[src/rtl/sdu_dump_seq.sv]
// sdu_dump_seq
//   Dump sequencer for the serial debug unit. A start command walks addr
//   over a window of RF, DM or IM, captures each 32-bit word and streams it
//   to the UART TX byte interface as uppercase ASCII hex. Words on a line
//   are separated by a space, and each line ends with CR LF.
//
// Ports
//   clk, rst          single clock, synchronous active-high reset
//   start             1-cycle command pulse, only accepted while idle
//   src               source select: 0=RF, 1=DM, 2=IM, 3=reserved (reads 0)
//   base, count       first word address and number of words, captured on start
//   abort             stop the dump at the next byte boundary
//   busy, done        busy while a dump runs, 1-cycle done pulse at its end
//   addr              read address to RF/DM/IM (owned by this block while busy)
//   dout_rf/dm/im     read data, valid RD_LAT cycles after an addr change
//   d_tx, vld_tx      byte to the TX side and its valid
//   rdy_tx            TX ready; a byte moves when vld_tx & rdy_tx at an edge
module sdu_dump_seq #(
  parameter int RD_LAT         = 1,
  parameter int WORDS_PER_LINE = 4
) (
  input  logic        clk,
  input  logic        rst,
  input  logic        start,
  input  logic [1:0]  src,
  input  logic [31:0] base,
  input  logic [15:0] count,
  input  logic        abort,
  output logic        busy,
  output logic        done,
  output logic [31:0] addr,
  input  logic [31:0] dout_rf,
  input  logic [31:0] dout_dm,
  input  logic [31:0] dout_im,
  output logic [7:0]  d_tx,
  output logic        vld_tx,
  input  logic        rdy_tx
);

  typedef enum logic [2:0] {IDLE, ADDR, WAIT, HEX, SEP, CR, LF, FIN} state_t;

  state_t      state;
  logic [31:0] base_q;
  logic [15:0] count_q;
  logic [1:0]  src_q;
  logic [15:0] idx;
  logic [4:0]  line_cnt;
  logic [2:0]  wait_cnt;
  logic [2:0]  nib;
  logic [31:0] word;
  logic        abort_q;

  logic [31:0] rd_word;
  logic        xfer;
  logic        abort_pend;
  logic        last_word;

  // ASCII for one hex digit, uppercase letters.
  function automatic logic [7:0] hex_char(input logic [3:0] n);
    if (n < 4'd10) hex_char = 8'h30 + {4'h0, n};
    else           hex_char = 8'h37 + {4'h0, n};
  endfunction

  // Read data mux driven by the source captured at start, so a change on
  // src mid-dump cannot switch memories underneath the walk.
  always_comb begin
    rd_word = 32'h0;
    case (src_q)
      2'd0:    rd_word = dout_rf;
      2'd1:    rd_word = dout_dm;
      2'd2:    rd_word = dout_im;
      default: rd_word = 32'h0;
    endcase
  end

  assign xfer       = vld_tx & rdy_tx;
  // The live abort input is ORed in so that an abort is acted on in the
  // same cycle it arrives, not one cycle later.
  assign abort_pend = abort_q | abort;
  assign last_word  = (idx == count_q - 16'd1);

  // Main sequencer. Every output is registered. Abort is only acted on
  // when no byte is being offered, or on the edge where the offered byte
  // transfers, so a byte is never withdrawn once vld_tx is high.
  always_ff @(posedge clk) begin
    if (rst) begin
      state    <= IDLE;
      busy     <= 1'b0;
      done     <= 1'b0;
      addr     <= 32'h0;
      d_tx     <= 8'h0;
      vld_tx   <= 1'b0;
      base_q   <= 32'h0;
      count_q  <= 16'h0;
      src_q    <= 2'd0;
      idx      <= 16'h0;
      line_cnt <= 5'd0;
      wait_cnt <= 3'd0;
      nib      <= 3'd0;
      word     <= 32'h0;
      abort_q  <= 1'b0;
    end else begin
      done <= 1'b0;
      if (busy) abort_q <= abort_q | abort;

      case (state)
        IDLE: begin
          if (start) begin
            base_q   <= base;
            count_q  <= count;
            src_q    <= src;
            idx      <= 16'h0;
            line_cnt <= 5'd0;
            abort_q  <= 1'b0;
            busy     <= 1'b1;
            state    <= (count == 16'h0) ? FIN : ADDR;
          end
        end

        ADDR: begin
          if (abort_pend) begin
            state <= FIN;
          end else begin
            addr     <= base_q + {16'h0, idx};
            wait_cnt <= 3'd0;
            state    <= WAIT;
          end
        end

        // Hold off until the read data for the new address has settled,
        // then load the word and offer its first digit in the same edge.
        WAIT: begin
          if (abort_pend) begin
            state <= FIN;
          end else if (wait_cnt == 3'(RD_LAT)) begin
            word     <= {rd_word[27:0], 4'h0};
            d_tx     <= hex_char(rd_word[31:28]);
            vld_tx   <= 1'b1;
            nib      <= 3'd0;
            line_cnt <= line_cnt + 5'd1;
            state    <= HEX;
          end else begin
            wait_cnt <= wait_cnt + 3'd1;
          end
        end

        // word is kept pre-shifted so its top nibble is always the next
        // digit to send.
        HEX: begin
          if (xfer) begin
            if (abort_pend) begin
              vld_tx <= 1'b0;
              state  <= FIN;
            end else if (nib == 3'd7) begin
              if (last_word || line_cnt == 5'(WORDS_PER_LINE)) begin
                d_tx  <= 8'h0D;
                state <= CR;
              end else begin
                d_tx  <= 8'h20;
                state <= SEP;
              end
            end else begin
              d_tx <= hex_char(word[31:28]);
              word <= {word[27:0], 4'h0};
              nib  <= nib + 3'd1;
            end
          end
        end

        SEP: begin
          if (xfer) begin
            vld_tx <= 1'b0;
            if (abort_pend) begin
              state <= FIN;
            end else begin
              idx   <= idx + 16'd1;
              state <= ADDR;
            end
          end
        end

        CR: begin
          if (xfer) begin
            if (abort_pend) begin
              vld_tx <= 1'b0;
              state  <= FIN;
            end else begin
              d_tx  <= 8'h0A;
              state <= LF;
            end
          end
        end

        LF: begin
          if (xfer) begin
            vld_tx   <= 1'b0;
            line_cnt <= 5'd0;
            if (abort_pend || last_word) begin
              state <= FIN;
            end else begin
              idx   <= idx + 16'd1;
              state <= ADDR;
            end
          end
        end

        FIN: begin
          done    <= 1'b1;
          busy    <= 1'b0;
          abort_q <= 1'b0;
          state   <= IDLE;
        end

        default: state <= IDLE;
      endcase
    end
  end

endmodule

[config.mk]
export PLATFORM = ihp-sg13g2
export DESIGN_NAME = sdu_dump_seq
export DESIGN_NICKNAME = d
export VERILOG_FILES = /design/src/rtl/sdu_dump_seq.sv
export SDC_FILE = /design/constraint.sdc
export NUM_CORES = 1
export LEC_CHECK = 0
export BUFFER_PORTS_ARGS = -buffer_cell sg13g2_buf_2
export CORE_MARGIN = 20
export CORE_UTILIZATION = 62
export CTS_CLUSTER_DIAMETER = 50
export CTS_CLUSTER_SIZE = 5
export DETAILED_ROUTE_END_ITERATION = 8
export GPL_ROUTABILITY_DRIVEN = 0
export PLACE_DENSITY = 0.89
export SKIP_LAST_GASP = 1
export SYNTH_ARGS = -nofsm -noshare
export SYNTH_HDL_FRONTEND = slang
export SYNTH_SLANG_ARGS = --single-unit
[constraint.sdc]
create_clock -name clk -period 4.1 [get_ports clk]
set_input_delay 0.41 -clock clk [delete_from_list [all_inputs] [get_ports clk]]
set_output_delay 0.41 -clock clk [all_outputs]
set_load 0.01 [all_outputs]
# Word level (Yosys, flattened, before mapping)
# Index checks and enable logic that the tools add are counted.
[word_totals]
reg_bits = 156
inputBits = 151
word_cells = 153
[op_classes]
n_addsub = 10
magnitude_cmp = 2
n_eq_ne = 32
muxes = 67
bitwise_logic = 3
n_reduce_logical = 24
[op_table]
columns = ["cell", "count"]
rows = [
  ["32-bit two-way mux", 5],
  ["32-bit case mux with 3 select lines", 1],
  ["16-bit two-way mux", 5],
  ["32-bit case mux with 2 select lines", 1],
  ["3-bit two-way mux", 21],
  ["8-bit two-way mux", 7],
  ["16-bit case mux with 3 select lines", 1],
  ["32-bit by 16-bit adder with 32-bit output", 1],
  ["6-bit by 4-bit adder with 7-bit output (first input constant)", 4],
  ["2-bit inequality test (second input constant)", 14],
  ["3-bit case mux with 8 select lines", 1],
  ["8-bit case mux with 3 select lines", 1],
  ["5-bit two-way mux", 4],
  ["6-bit AND reduction", 3],
  ["16-bit by 1-bit adder with 16-bit output (second input constant)", 1],
  ["16-bit == test", 1],
  ["16-bit zero test", 1],
  ["16-bit by 1-bit subtractor with 16-bit output (second input constant)", 1],
  ["3-bit == test (second input constant)", 5],
  ["5-bit case mux with 3 select lines", 1],
  ["7-bit two-way mux", 2],
  ["7-bit AND reduction", 2],
  ["3-bit case mux with 2 select lines", 2],
  ["3-bit nonzero test", 4],
  ["25 further kinds", 49],
]

# Logic depth before layout (Yosys ltp)
# Gate-level depths: netlist of the first run.
[logic_depth]
word_depth = 8
depth_mapped = 13

# Worst setup path before layout of the first run
# Ideal clock, no wire load.
[synth_path]
path_kind = "flip-flop to flip-flop"
startpoint = "register count_q[2]"
endpoint = "register idx[6]"
t_arrival_ps = 1612
path_slack_ps = 2366
stages_incl_launch_ff = 13
path_cell_list = "dfrbpq_1 -> or4_1 -> buf_4 -> nor4_2 -> a21o_1 -> a22oi_1 -> and3_1 -> a22oi_1 -> buf_4 -> nand2_2 -> buf_8 -> nor2b_1 -> mux2_1"
[synth_via]
elab_chain_cells = 5
[synth_lines]
columns = ["element", "line", "source"]
rows = [
  ["from (decl)", "44", "logic [15:0] count_q;"],
  ["from (signal assigned)", "110", "count_q <= count;"],
  ["16-bit by 1-bit subtractor with 16-bit output", "80", "assign last_word = (idx == count_q - 16'd1);"],
  ["16-bit == test", "80", ""],
  ["1-bit logical OR", "198", "if (abort_pend || last_word) begin"],
  ["2-bit inequality test (no line)", "--", ""],
  ["6-bit AND reduction (no line)", "--", ""],
  ["to (signal assigned)", "176", "idx <= idx + 16'd1;"],
  ["to (signal assigned)", "201", "idx <= idx + 16'd1;"],
  ["to (decl)", "46", "logic [15:0] idx;"],
]
# Every way passes these cells.
# A chain may end at the register's enable or synchronous reset.

# Final worst setup path of the first run
[layout_path]
startpoint = "register state[0]"
endpoint = "register word[29]"
[layout_via]
elab_chain_cells = 3
elab_cells_between_ends = 10
[layout_lines]
columns = ["element", "line", "source"]
rows = [
  ["from (decl)", "42", "state_t state;"],
  ["from (signal assigned)", "116", "state <= (count == 16'h0) ? FIN : ADDR;"],
  ["3-bit by 2-bit == test with 1-bit output", "106", "case (state)"],
  ["2-bit inequality test (no line) or 2-bit nonzero test (tied branches)", "--", ""],
  ["6-bit AND reduction (no line)", "--", ""],
  ["to (signal assigned)", "136", "word <= {rd_word[27:0], 4'h0};"],
  ["to (signal assigned)", "164", "word <= {word[27:0], 4'h0};"],
  ["to (decl)", "50", "logic [31:0] word;"],
]
# Several ways; a longest one is shown, not always the timed one.

==> Implementation_results.wiki, run 1 <==
{| class="wikitable"
! Metric !! Value
|-
| Run status || complete, but fails checks
|-
| Violations in the final reports || max-fanout violations
|-
| Most common cell in the netlist || sg13g2_nand2_1
|-
| Drt first-iter violations || approximately 710
|-
| Leakage Power || ~510 nW
|-
| Final Setup Violations || 0
|-
| Slowest stage cell on the critical path || sg13g2_dfrbpq_1
|-
| Unrepaired setup endpoints after global routing || false
|-
| Number of register bits inferred by synthesis || 151
|-
| Post-cts resize count || 0
|-
| Dominant combinational cell family by area after synthesis || simple AND/OR/NAND/NOR gates
|-
| Period utilisation layout || a little over half
|-
| Floorplan core area || 27200 um^2
|-
| Clock Latency Late Sink || roughly 0.37 ns
|-
| Final critical delay including setup and external delays || around 2.2 ns
|-
| Final-layout setup total negative slack || 0 ns
|-
| Tightest Hold Check Type || in2reg
|-
| Post-synthesis area per instance || 14.8 um^2
|-
| Count of pins over their slew limit || 0
|-
| CTS max path bufs || 3
|-
| Antenna-violating nets left || 0
|-
| Part of the Yosys area used for sequential elements || between 40% and 50%
|-
| Relative slew slack || between 70% and 80%
|-
| Antenna diode count || 0
|-
| Vias after detailed routing || between 9000 and 10000
|-
| Kind of start point of the critical path || flop
|-
| Worst path buffer plus inverter count || 4
|-
| Gr usage total || 11.8%
|-
| Die width || about 210 um
|-
| Height of the chip || 207 um
|-
| # nets final || between 1500 and 2000
|-
| Crit. End Element || flop
|-
| CTS tree || done
|-
| Number of antenna violations at the first check in global routing || 0
|-
| IR drop worst, VDD || 0.00346 V
|-
| Die Outline Area || roughly 43000 um^2
|-
| I/O pin total || 194
|-
| # H-tree levels || 5
|-
| Share of cell area taken by muxes after synthesis || 4.62%
|-
| Count of final hold-check violations || 0
|-
| Metal3 routed WL || 15500 um
|-
| Maximum achievable frequency || 0.459 GHz
|-
| Delay of the slowest cell on the worst path || between 0.2 and 0.25 ns
|-
| Wire length after detailed routing || 38500 um
|-
| Tap cell count || 0
|-
| Number of CTS-inserted buffers || 49
|-
| Synth cell count leaders || 153 x sg13g2_nand2_1, 151 x sg13g2_dfrbpq_1, 139 x sg13g2_nor2_1, 131 x sg13g2_a21oi_1, 81 x sg13g2_buf_1
|-
| Top post-synthesis cells by area || sg13g2_dfrbpq_1 43%, sg13g2_a21oi_1 6.9%, sg13g2_nand2_1 6.4%
|-
| Post-CTS setup buffer count || 0
|-
| Total of buffers placed on input and output ports || 192
|-
| Remaining Overflow, GRT || 0
|-
| Max-fanout violation count || 1
|-
| Synthesized cell area || 17300 um^2
|-
| Worst setup path category || reg2reg
|-
| Number of placement rows || 43
|-
| CP max FO || 8
|-
| Length of the first detailed-routing pass in iterations || 5
|-
| Post-synthesis instance total || around 1200
|-
| Post-CTS Hold Buffers || 0
|-
| Clk slew on worst S/H paths || 0.03 ns
|-
| Layout-stage area growth over the synthesis result || 23.0%
|-
| HPWL after detailed placement || 30200 um
|-
| Ratio of cells with drive above 1 in the final layout || between 10% and 20%
|-
| Area fraction in compound gates after synthesis || between 10% and 20%
|-
| Required time at the worst-slack endpoint || 4.34 ns
|-
| Sum of internal, switching and leakage power || ~4.9 mW
|-
| Ordered cell list for the critical path || buf_1 -> nand2_1 -> nor2_1 -> nand2_1 -> nor2_1 -> o21ai_1 -> buf_1 -> buf_1 -> buf_1 -> nor3_1 -> a21oi_1 -> nor2_1
|-
| Number of global-route vias before repair || 9150
|-
| Vias per inst || 5.97
|-
| Clock skew after layout || 0.00589 ns
|-
| Pin slew with the least headroom to its limit || 0.511 ns
|-
| Maximum number of pins on one net before global-route repair || 17
|-
| Largest delay contributor family on the critical path || simple AND/OR/NAND/NOR gates
|-
| Primary FF master, synth || sg13g2_dfrbpq_1
|-
| Post-synthesis share of cell area spent on and, or, nand and nor gates || 24.8%
|-
| Max-cap violation count || 0
|-
| Clock root buffer master || sg13g2_buf_8
|-
| Per-cell routed wire length || ~25 um
|-
| Synth cell types || 39
|-
| Remaining routing DRC violations || 0
|-
| First-pass GRT wire length || between 50000 and 60000 um
|-
| Yosys warning count || 1
|-
| Routed length on Metal2 || 20800 um
|-
| Synthesized-area fraction occupied by xor and xnor cells || 5.02%
|-
| Starting density of the core || 63.9%
|-
| Data arrival time at the worst-slack endpoint || 2.42 ns
|-
| DR WL Metal4 || 2190 um
|-
| Sinks on Clock Net || 151
|-
| Share of the synthesized area in the top cell type || 42.6%
|-
| Most area-hungry cell type in the Yosys netlist || sg13g2_dfrbpq_1
|-
| Crit path top cell by count || sg13g2_buf_1
|-
| Power density normalized to cell area || ~230 nW/um^2
|}
-- flip-flops by register name (all words and copies together) (netlist names), 2 cells and up --
| signal | count |
|---|---|
| addr | 32 |
| base_q | 32 |
| word | 28 |
| count_q | 16 |
| idx | 16 |
| d_tx | 7 |
| line_cnt | 5 |
| nib | 3 |
| state | 3 |
| wait_cnt | 3 |
| src_q | 2 |
-- power breakdown --
| group | internal, mW | switching, mW |
|---|---|---|
| combinational | 0.391 | 0.552 |
| clock | 1.16 | 0.507 |
| sequential | 2.22 | 0.108 |
| total | 3.78 | 1.17 |
-- per-layer routing --
metal | share of wire, % | vias to the layer above | global-route usage [%]
Metal1 | - | 4770 | -
Metal2 | 54 | 4177 | 31.6
Metal4 | 5.7 | 2 | 0.407
Metal3 | 40 | 343 | 16.9
Metal5 | 0.070 | - | 0
-- worst register-to-register path: stages (launching register included) --
cell,delay [ns]
sg13g2_dfrbpq_1,0.23
sg13g2_buf_1,0.18
sg13g2_nand2_1,0.15
sg13g2_nor2_1,0.23
sg13g2_nand2_1,0.16
sg13g2_nor2_1,0.09
sg13g2_o21ai_1,0.16
sg13g2_buf_1,0.19
sg13g2_buf_1,0.15
sg13g2_buf_1,0.16
sg13g2_nor3_1,0.23
sg13g2_a21oi_1,0.07
sg13g2_nor2_1,0.06
-- stage by stage --
step | utilization [%] | hold WS [ns] | cell area (um^2) | instances | worst slack [ns]
4_1_cts | 78.6 | 0.195 | 21300 | 1557 | 1.99
3_5_place_dp | 72.8 | 0.278 | 19800 | 1499 | 2.03
2_1_floorplan | - | 0.274 | 18400 | 1325 | 2.37
6_report | 78.6 | 0.218 | 21300 | 1557 | 1.92
3_3_place_gp | 72.8 | 0.275 | 19800 | 1499 | 2.13
5_1_grt | 78.6 | 0.187 | 21300 | 1557 | 1.76
-- cells in the final DEF (no fill, tap or decap), drive strengths merged, types with 14 or more instances in the layout --
master	n
a21o	15
a21oi	132
a221oi	39
a22oi	21
and2	26
buf	333
dfrbpq	151
inv	44
mux2	44
nand2	156
nand3	27
nor2	140
nor2b	14
nor3	63
nor4	20
o21ai	57
or2	20
tiehi	151
xnor2	45
xor2	15
-- cell type report --
type / instances / area (um^2)
Tie cell: 152 / 1100
Multi-Input combinational cell: 877 / 8680
Fill cell: 1115 / 5820
Inverter: 35 / 191
Timing Repair Buffer: 284 / 2410
Sequential cell: 151 / 7400
Clock inverter: 9 / 49.0
Clock buffer: 49 / 1500
-- path summary, 6_finish.rpt --
path | startpoint | endpoint | slack [ns] | cells after the start
worst max-delay path | state[0] | word[29] | 1.92 | 12
worst min-delay path | base[5] | base_q[5] | 0.22 | 3
worst max register to register | state[0] | word[29] | 1.92 | 12
worst min register to register | addr[27] | addr[27] | 0.29 | 2
-- logic make-up after synthesis --
family / after synthesis
buffers and inverters: 145
XOR/XNOR: 60
other: 2
multiplexers: 44
AND/OR/NAND/NOR: 509
AO/OA/AOI/OAI: 264
flip-flops: 151
Note: power is estimated with default switching activity, not from simulation.
==> run 2, diff against run 1 <==
Settings changed: ABC_AREA from default to 1, CORE_UTILIZATION 62 to 57, PLACE_DENSITY 0.89 to 0.83.
Clock period 4.1 ns to 2.3 ns, I/O delays scaled along.
==> Implementation_results.wiki, run 2 <==
{| class="wikitable"
! Metric !! Value
|-
| Synthesized cell area || 16400 um^2 (-5.7%)
|-
| Max-cap violation count || 0 (unchanged)
|-
| Period utilisation layout || 100% (+47 points)
|-
| Layout-stage area growth over the synthesis result || 29.1%
|-
| Number of global-route vias before repair || 8827 (-3.5%)
|-
| Total placed instance area || 19200 um^2 (-2.8%)
|-
| Maximum number of pins on one net before global-route repair || 17 (unchanged)
|-
| Number of antenna violations at the first check in global routing || 0 (unchanged)
|-
| Worst R2R End || d_tx[3]
|-
| Fraction of power spent switching nets || 27.4% (+3.8 points)
|-
| Max-fanout violation count || 1 (unchanged)
|-
| Slack of the worst reg-to-reg path || 0.0009 ns (-1.92 ns)
|-
| Leakage Power || 571 nW (+13%)
|-
| Cell internal pwr || 7.53 mW (+100%)
|-
| Crit path top cell by count || sg13g2_buf_1
|-
| CTS max path bufs || 3 (unchanged)
|-
| Required time at the worst-slack endpoint || 2.54 ns (-1.80 ns)
|-
| Start of the worst register-to-register path || count_q[1]
|-
| Most common cell after layout, fill and taps aside || sg13g2_buf_2
|-
| CTS tree || done
|-
| Top post-synthesis cells by area || sg13g2_dfrbpq_1 45%, sg13g2_a21oi_1 9.2%, sg13g2_o21ai_1 7.4%
|-
| First-pass GRT wire length || 57900 um (-2.5%)
|-
| Synth cell count leaders || 165 x sg13g2_a21oi_1, 163 x sg13g2_inv_1, 156 x sg13g2_nand2_1, 151 x sg13g2_dfrbpq_1, 133 x sg13g2_o21ai_1
|-
| Length of the first detailed-routing pass in iterations || 5 (unchanged)
|-
| Antenna diode count || 0 (unchanged)
|-
| Run status || complete, but fails checks
|-
| Sequential group share of total power || 44.4% (-2.8 points)
|-
| Slowest stage cell on the critical path || sg13g2_dfrbpq_2
|-
| Final Setup Violations || 0 (unchanged)
|-
| HPWL after detailed placement || 29900 um (-0.94%)
|-
| Number of register bits inferred by synthesis || 151 (unchanged)
|-
| Primary FF master, synth || sg13g2_dfrbpq_1
|-
| CP Capture Point || d_tx[3]
|-
| Crit path from || count_q[1]
|-
| Height of the chip || 209 um (+1.0%)
|-
| Starting density of the core || 58.2% (-5.7 points)
|-
| Die Outline Area || 43800 um^2 (+2.1%)
|-
| Post-synthesis instance total || 1193 (+1.5%)
|-
| Crit. End Element || flop
|-
| Most frequent cells in the layout || 198 x sg13g2_buf_2, 170 x sg13g2_inv_1, 161 x sg13g2_a21oi_1
|-
| Finished Cell Area || 21100 um^2 (-0.98%)
|-
| Sinks on Clock Net || 151 (unchanged)
|-
| Remaining routing DRC violations || 0 (unchanged)
|-
| Per-cell routed wire length || 22.8 um (-8.1%)
|-
| Data arrival time at the worst-slack endpoint || 2.54 ns (+0.12 ns)
|-
| Pin slew with the least headroom to its limit || 0.353 ns (-0.158 ns)
|-
| Number of placement rows || 44 (+2.3%)
|-
| Part of the power in combinational logic || 26.9% (+7.8 points)
|-
| Sum of internal, switching and leakage power || 10.4 mW (+110%)
|-
| Part of the Yosys area used for sequential elements || 45.2% (+2.6 points)
|-
| Final critical delay including setup and external delays || 2.30 ns (+0.120 ns)
|-
| Final hold slack || 0.0686 ns (-0.149 ns)
|-
| Ratio of cells with drive above 1 in the final layout || 19.0% (+2.4 points)
|-
| Gr usage total || 11.2% (-0.61 points)
|-
| Antenna-violating nets left || 0 (unchanged)
|-
| Remaining Overflow, GRT || 0 (unchanged)
|-
| Post-CTS Hold Buffers || 0 (unchanged)
|-
| Worst Setup Slack, final || 0.000907 ns (-1.92 ns)
|-
| Ordered cell list for the critical path || nor2_2 -> nand3_1 -> buf_1 -> buf_1 -> buf_1 -> buf_1 -> buf_1 -> xnor2_1 -> xnor2_1 -> nand4_1 -> nor4_2 -> nand4_1 -> nor4_2 -> nand2_2 -> buf_1 -> o21ai_1 -> nand3_1 -> a21oi_1
|-
| Clk slew on worst S/H paths || 0.02 ns (about the same)
|-
| Violations in the final reports || max-fanout violations
|-
| Delay of the slowest cell on the worst path || 0.19 ns (-0.04 ns)
|-
| Yosys warning count || 1 (unchanged)
|-
| Count of pins over their slew limit || 0 (unchanged)
|-
| Clock network fraction of total power || 28.8% (-4.9 points)
|-
| Reg2reg path depth || 18 (+6)
|-
| IR drop worst, VDD || 0.0117 V (+240%)
|-
| Switching power || 2.85 mW (+140%)
|-
| Relative slew slack || 85.9% (+6.3 points)
|-
| # H-tree levels || 5 (unchanged)
|-
| Tap cell count || 0 (unchanged)
|-
| Clock Latency Late Sink || 0.37 ns (about the same)
|-
| Synth cell types || 33 (-15%)
|-
| Most common cell in the netlist || sg13g2_a21oi_1
|-
| Unrepaired setup endpoints after global routing || true
|-
| I/O pin total || 194 (unchanged)
|-
| Total of buffers placed on input and output ports || 192 (unchanged)
|-
| Pre-CTS setup slack || -0.172 ns (-2.21 ns)
|-
| Startpoint of the tightest hold check path || base[28]
|-
| Post-synthesis area per instance || 13.7 um^2 (-7.1%)
|-
| CP max FO || 3 (-5)
|-
| Drt first-iter violations || 558 (-21%)
|-
| Number of CTS-inserted buffers || 49 (unchanged)
|-
| Largest registers in the final layout || addr: 32 flops, base_q: 32 flops, word: 28 flops
|-
| Count of final hold-check violations || 0 (unchanged)
|-
| Die width || 209 um (+1.0%)
|-
| Worst setup path category || reg2reg
|-
| Clock root buffer master || sg13g2_buf_8
|-
| Maximum achievable frequency || 0.435 GHz (-5.2%)
|-
| Kind of start point of the critical path || flop
|-
| Most area-hungry cell type in the Yosys netlist || sg13g2_dfrbpq_1
|-
| Clock skew after layout || 0.00971 ns (+0.00382 ns)
|-
| Vias per inst || 5.63 (-5.7%)
|-
| Tightest Hold Check Type || in2reg
|-
| Power density normalized to cell area || 491 nW/um^2 (+110%)
|-
| Vias after detailed routing || 9288 (-0.043%)
|-
| Share of the synthesized area in the top cell type || 45.2% (+2.6 points)
|-
| # nets final || 1795 (+5.5%)
|-
| Wire length after detailed routing || 37600 um (-2.5%)
|-
| Floorplan core area || 28100 um^2 (+3.5%)
|}
-- run 2: cell count changes after synthesis, sizes merged, moves of 34 or more --
cell and delta:
inv +130, o21ai +76, mux2 -44, a21oi +43
buf -43, nor2 -37, a221oi -34, nor3 -34
-- run 2: critical path: cells and delay by family (launching register included) --
kind | cells | cell delay [ns]
AOI/OAI and AO/OA | 2 | 0.18
xor gates and xnor gates | 2 | 0.20
buffers and inverters | 6 | 0.47
DFF | 1 | 0.19
and+or+nand+nor | 8 | 1.14
-- run 2: kinds of logic (layout without fill, tap and decap cells) --
group	Yosys count	after routing	synth area share, %
simple gates	403	403	20.2
compound gates	368	368	21.5
buf+inv	232	540	9.64
flops	151	151	45.2
xor+xnor	37	37	3.28
other cells	2	152	0.0888
-- run 2: worst min path at each step --
stage                     cells after the start         end
final                                         3  base_q[28]
after floorplan                               2      nib[2]
after detailed placement                      2      nib[2]
after global routing                          3  base_q[28]
after CTS                                     3   base_q[1]
after global placement                        2      nib[2]
-- run 2: stage by stage --
| stage | utilization, % | instances | TNS [ns] |
|---|---|---|---|
| 6_report | 75.2 | 1651 | 0 |
| 4_1_cts | 74.3 | 1634 | -0.00804 |
| 2_1_floorplan | - | 1343 | 0 |
| 5_1_grt | 75.2 | 1651 | -3.24 |
| 3_5_place_dp | 68.4 | 1565 | -2.02 |
| 3_3_place_gp | 68.4 | 1565 | 0 |
-- run 2: final cells by class --
type,count,area (um^2)
multi-input cells,808,7460
tie cells,152,1100
inverters,165,905
clock inverters,9,49.0
fillers,1276,6980
clock buffers,49,1500
repair buffers,317,2690
flip-flops and latches,151,7400
-- run 2: timing repair --
| action | in CTS | in global routing |
|---|---|---|
| gates resized for setup | 4 | 30 |
| pin swaps | 3 | 18 |
| setup buffers | 11 | 17 |
| setup endpoints to repair | 21 | 37 |
-- run 2: power groups by stage --
stage	combinational [mW]	sequential, mW	clock [mW]
after floorplan	1.86	4.59	0
after global placement	2.49	4.61	0
after detailed placement	2.57	4.63	0
after CTS	2.65	4.60	3.01
after global routing	3.12	4.65	3.14
final	2.79	4.60	2.99
-- run 2: per-layer routing --
metal | track usage [%] | routed length [um]
Metal2 | 30.2 | 20700
Metal3 | 16.2 | 15100
Metal4 | 0.0502 | 1810
Metal5 | 0 | 0
==> run 3, diff against run 2 <==
Settings changed: CORE_UTILIZATION 57 to 58, CTS_BUF_LIST from default to sg13g2_buf_4, PLACE_DENSITY 0.83 to 0.84.
==> Implementation_results.wiki, run 3 (synthesis gave the netlist of run 2 again) <==
{| class="wikitable"
! Metric !! Value
|-
| Worst Setup Slack, final || -0.0681 ns (-0.0690 ns)
|-
| Violations in the final reports || max-fanout violations, negative setup slack
|-
| Ratio of cells with drive above 1 in the final layout || 19.2% (+0.18 points)
|-
| Maximum number of pins on one net before global-route repair || 17 (unchanged)
|-
| I/O pin total || 194 (unchanged)
|-
| Number of placement rows || 43 (-2.3%)
|-
| Kind of start point of the critical path || flop
|-
| Vias per inst || 5.58 (-0.74%)
|-
| Remaining routing DRC violations || 0 (unchanged)
|-
| Pin slew with the least headroom to its limit || 0.338 ns (-0.0141 ns)
|-
| Clock root buffer master || sg13g2_buf_4
|-
| Required time at the worst-slack endpoint || 2.57 ns (+0.03 ns)
|-
| Final critical delay including setup and external delays || 2.37 ns (+0.0690 ns)
|-
| Floorplan core area || 27200 um^2 (-3.1%)
|-
| CTS tree || done
|-
| Clock Latency Late Sink || 0.40 ns (+0.03 ns)
|-
| Die Outline Area || 43200 um^2 (-1.4%)
|-
| Run status || complete, but fails checks
|-
| Largest registers in the final layout || addr: 32 flops, base_q: 32 flops, word: 28 flops
|-
| Final Setup Violations || 16 (+16)
|-
| # nets final || 1800 (+0.28%)
|-
| Maximum achievable frequency || 0.422 GHz (-2.9%)
|-
| Gr usage total || 11.4% (+0.24 points)
|-
| Antenna diode count || 0 (unchanged)
|-
| Crit. End Element || flop
|-
| Tap cell count || 0 (unchanged)
|-
| Clock skew after layout || 0.0144 ns (+0.00469 ns)
|-
| Worst setup path category || reg2reg
|-
| Drt first-iter violations || 553 (-0.90%)
|-
| Slowest stage cell on the critical path || sg13g2_dfrbpq_2
|-
| Most frequent cells in the layout || 201 x sg13g2_buf_2, 171 x sg13g2_inv_1, 161 x sg13g2_a21oi_1
|-
| Number of CTS-inserted buffers || 49 (unchanged)
|-
| Starting density of the core || 60.1% (+1.9 points)
|-
| Power density normalized to cell area || 437 nW/um^2 (-11%)
|-
| Placed Cells incl. Taps || 1566 (+0.064%)
|-
| Remaining Overflow, GRT || 0 (unchanged)
|-
| Delay of the slowest cell on the worst path || 0.19 ns (about the same)
|-
| IR drop worst, VDD || 0.00723 V (-38%)
|-
| Final-layout setup total negative slack || -0.371 ns (-0.371 ns)
|-
| CP max FO || 5 (+2)
|-
| Data arrival time at the worst-slack endpoint || 2.64 ns (+0.10 ns)
|-
| Unrepaired setup endpoints after global routing || true
|-
| Count of pins over their slew limit || 0 (unchanged)
|-
| Layout-stage area growth over the synthesis result || 25.0%
|-
| Length of the first detailed-routing pass in iterations || 5 (unchanged)
|-
| Vias after detailed routing || 9247 (-0.44%)
|-
| Sinks on Clock Net || 151 (unchanged)
|-
| Number of global-route vias before repair || 8914 (+0.99%)
|-
| CTS max path bufs || 3 (unchanged)
|-
| Height of the chip || 208 um (-0.70%)
|-
| Max-cap violation count || 0 (unchanged)
|-
| Period utilisation layout || 103% (+3.0 points)
|-
| # H-tree levels || 5 (unchanged)
|-
| Tightest Hold Check Type || in2reg
|-
| Most common cell after layout, fill and taps aside || sg13g2_buf_2
|-
| Count of final hold-check violations || 0 (unchanged)
|-
| Clk slew on worst S/H paths || 0.04 ns (+0.02 ns)
|-
| Relative slew slack || 86.5% (+0.56 points)
|-
| Wire length after detailed routing || 37900 um (+0.88%)
|-
| Max-fanout violation count || 1 (unchanged)
|-
| Per-cell routed wire length || 22.9 um (+0.58%)
|-
| Leakage Power || 525 nW (-8.1%)
|-
| Ordered cell list for the critical path || nor2_2 -> nand3_1 -> nand2b_2 -> nor2_2 -> nand3_1 -> buf_2 -> nor2_2 -> nand3_1 -> buf_1 -> nor2_2 -> nand2_2 -> nor2_2 -> xnor2_1 -> nor2_1 -> nor4_2 -> nand2_2 -> nand2_2 -> nand2_2 -> buf_8 -> buf_8 -> nand3_1 -> nand3_1 -> nor2_1
|-
| Die width || 208 um (-0.70%)
|-
| HPWL after detailed placement || 29700 um (-0.56%)
|-
| Post-CTS Hold Buffers || 0 (unchanged)
|-
| Number of antenna violations at the first check in global routing || 0 (unchanged)
|-
| Total of buffers placed on input and output ports || 192 (unchanged)
|-
| Antenna-violating nets left || 0 (unchanged)
|-
| First-pass GRT wire length || 57500 um (-0.60%)
|-
| Number of standard cells in the final layout excluding fillers || 1656 (+0.30%)
|-
| Final-layout fill cell count || 1312 (+2.8%)
|}
==> run 3: changes by cell type in the layout (fill, tap and decap cells not counted), moves of 3 or more <==
cell           delta
sg13g2_buf_1      -5
sg13g2_buf_16    -16
sg13g2_buf_2      +3
sg13g2_buf_4     +51
sg13g2_buf_8     -28
sg13g2_nor2_1     +5
sg13g2_nor2_2     -5
==> run 3: metrics by stage <==
| step | cell area, um^2 | utilization [%] | hold slack [ns] | power (mW) | setup slack, ns |
|---|---|---|---|---|---|
| 2_1_floorplan | 17400 | - | 0.265 | 6.44 | 0.200 |
| 3_3_place_gp | 19300 | 70.7 | 0.279 | 7.12 | 0.0680 |
| 3_5_place_dp | 19300 | 70.7 | 0.282 | 7.22 | -0.0662 |
| 4_1_cts | 20100 | 73.7 | 0.0236 | 8.73 | -0.0153 |
| 5_1_grt | 20400 | 75.1 | 0.00177 | 9.41 | -0.286 |
| 6_report | 20400 | 75.1 | 0.0365 | 8.93 | -0.0681 |
==> run 3: what timing repair did <==
item,CTS,global route
resized for setup,3,31
gates cloned,0,0
setup buffers,5,27
setup endpoints to repair,13,40
pin swaps,1,19
==> run 3: worst max-delay path: cells and delay by family (launching register included) <==
kind	cells	cell delay (ns)
buffers and inverters	4	0.38
xor gates and xnor gates	1	0.11
DFF	1	0.19
and+or+nand+nor	18	1.57
==> run 3: cell type report <==
| type | instances | area (um^2) | area share (%) |
|---|---|---|---|
| clock inverter | 9 | 49.0 | 0.240 |
| timing repair buffer | 322 | 2830 | 13.8 |
| sequential | 151 | 7410 | 36.2 |
| multi-input combinational | 808 | 7440 | 36.4 |
| tie | 152 | 1100 | 5.40 |
| inverter | 165 | 904 | 4.42 |
| clock buffer | 49 | 711 | 3.48 |
==> run 3: layer usage <==
| layer | part of all wire [%] | wire [um] | GRT usage, % | vias to the layer above |
|---|---|---|---|---|
| Metal5 | 0 | 0 | 0 | - |
| Metal1 | - | - | - | 4861 |
| Metal3 | 41 | 15600 | 17.4 | 308 |
| Metal2 | 54 | 20500 | 29.6 | 4078 |
| Metal4 | 4.6 | 1750 | 0.0831 | 0 |
==> run 3: power breakdown <==
| group | internal, mW | switching [mW] |
|---|---|---|
| Combinational | 1.10 | 1.75 |
| Clock | 0.789 | 0.699 |
| Sequential | 4.39 | 0.203 |
==> run 3: path summary, 6_finish.rpt <==
path / endpoint / start / slack, ns / depth (start not counted)
setup / recovery: idx[6] / count_q[1] / -0.07 / 23
hold / removal: base_q[27] / base[27] / 0.04 / 3
setup reg to reg: idx[6] / count_q[1] / -0.07 / 23
hold reg to reg: addr[17] / addr[17] / 0.29 / 2
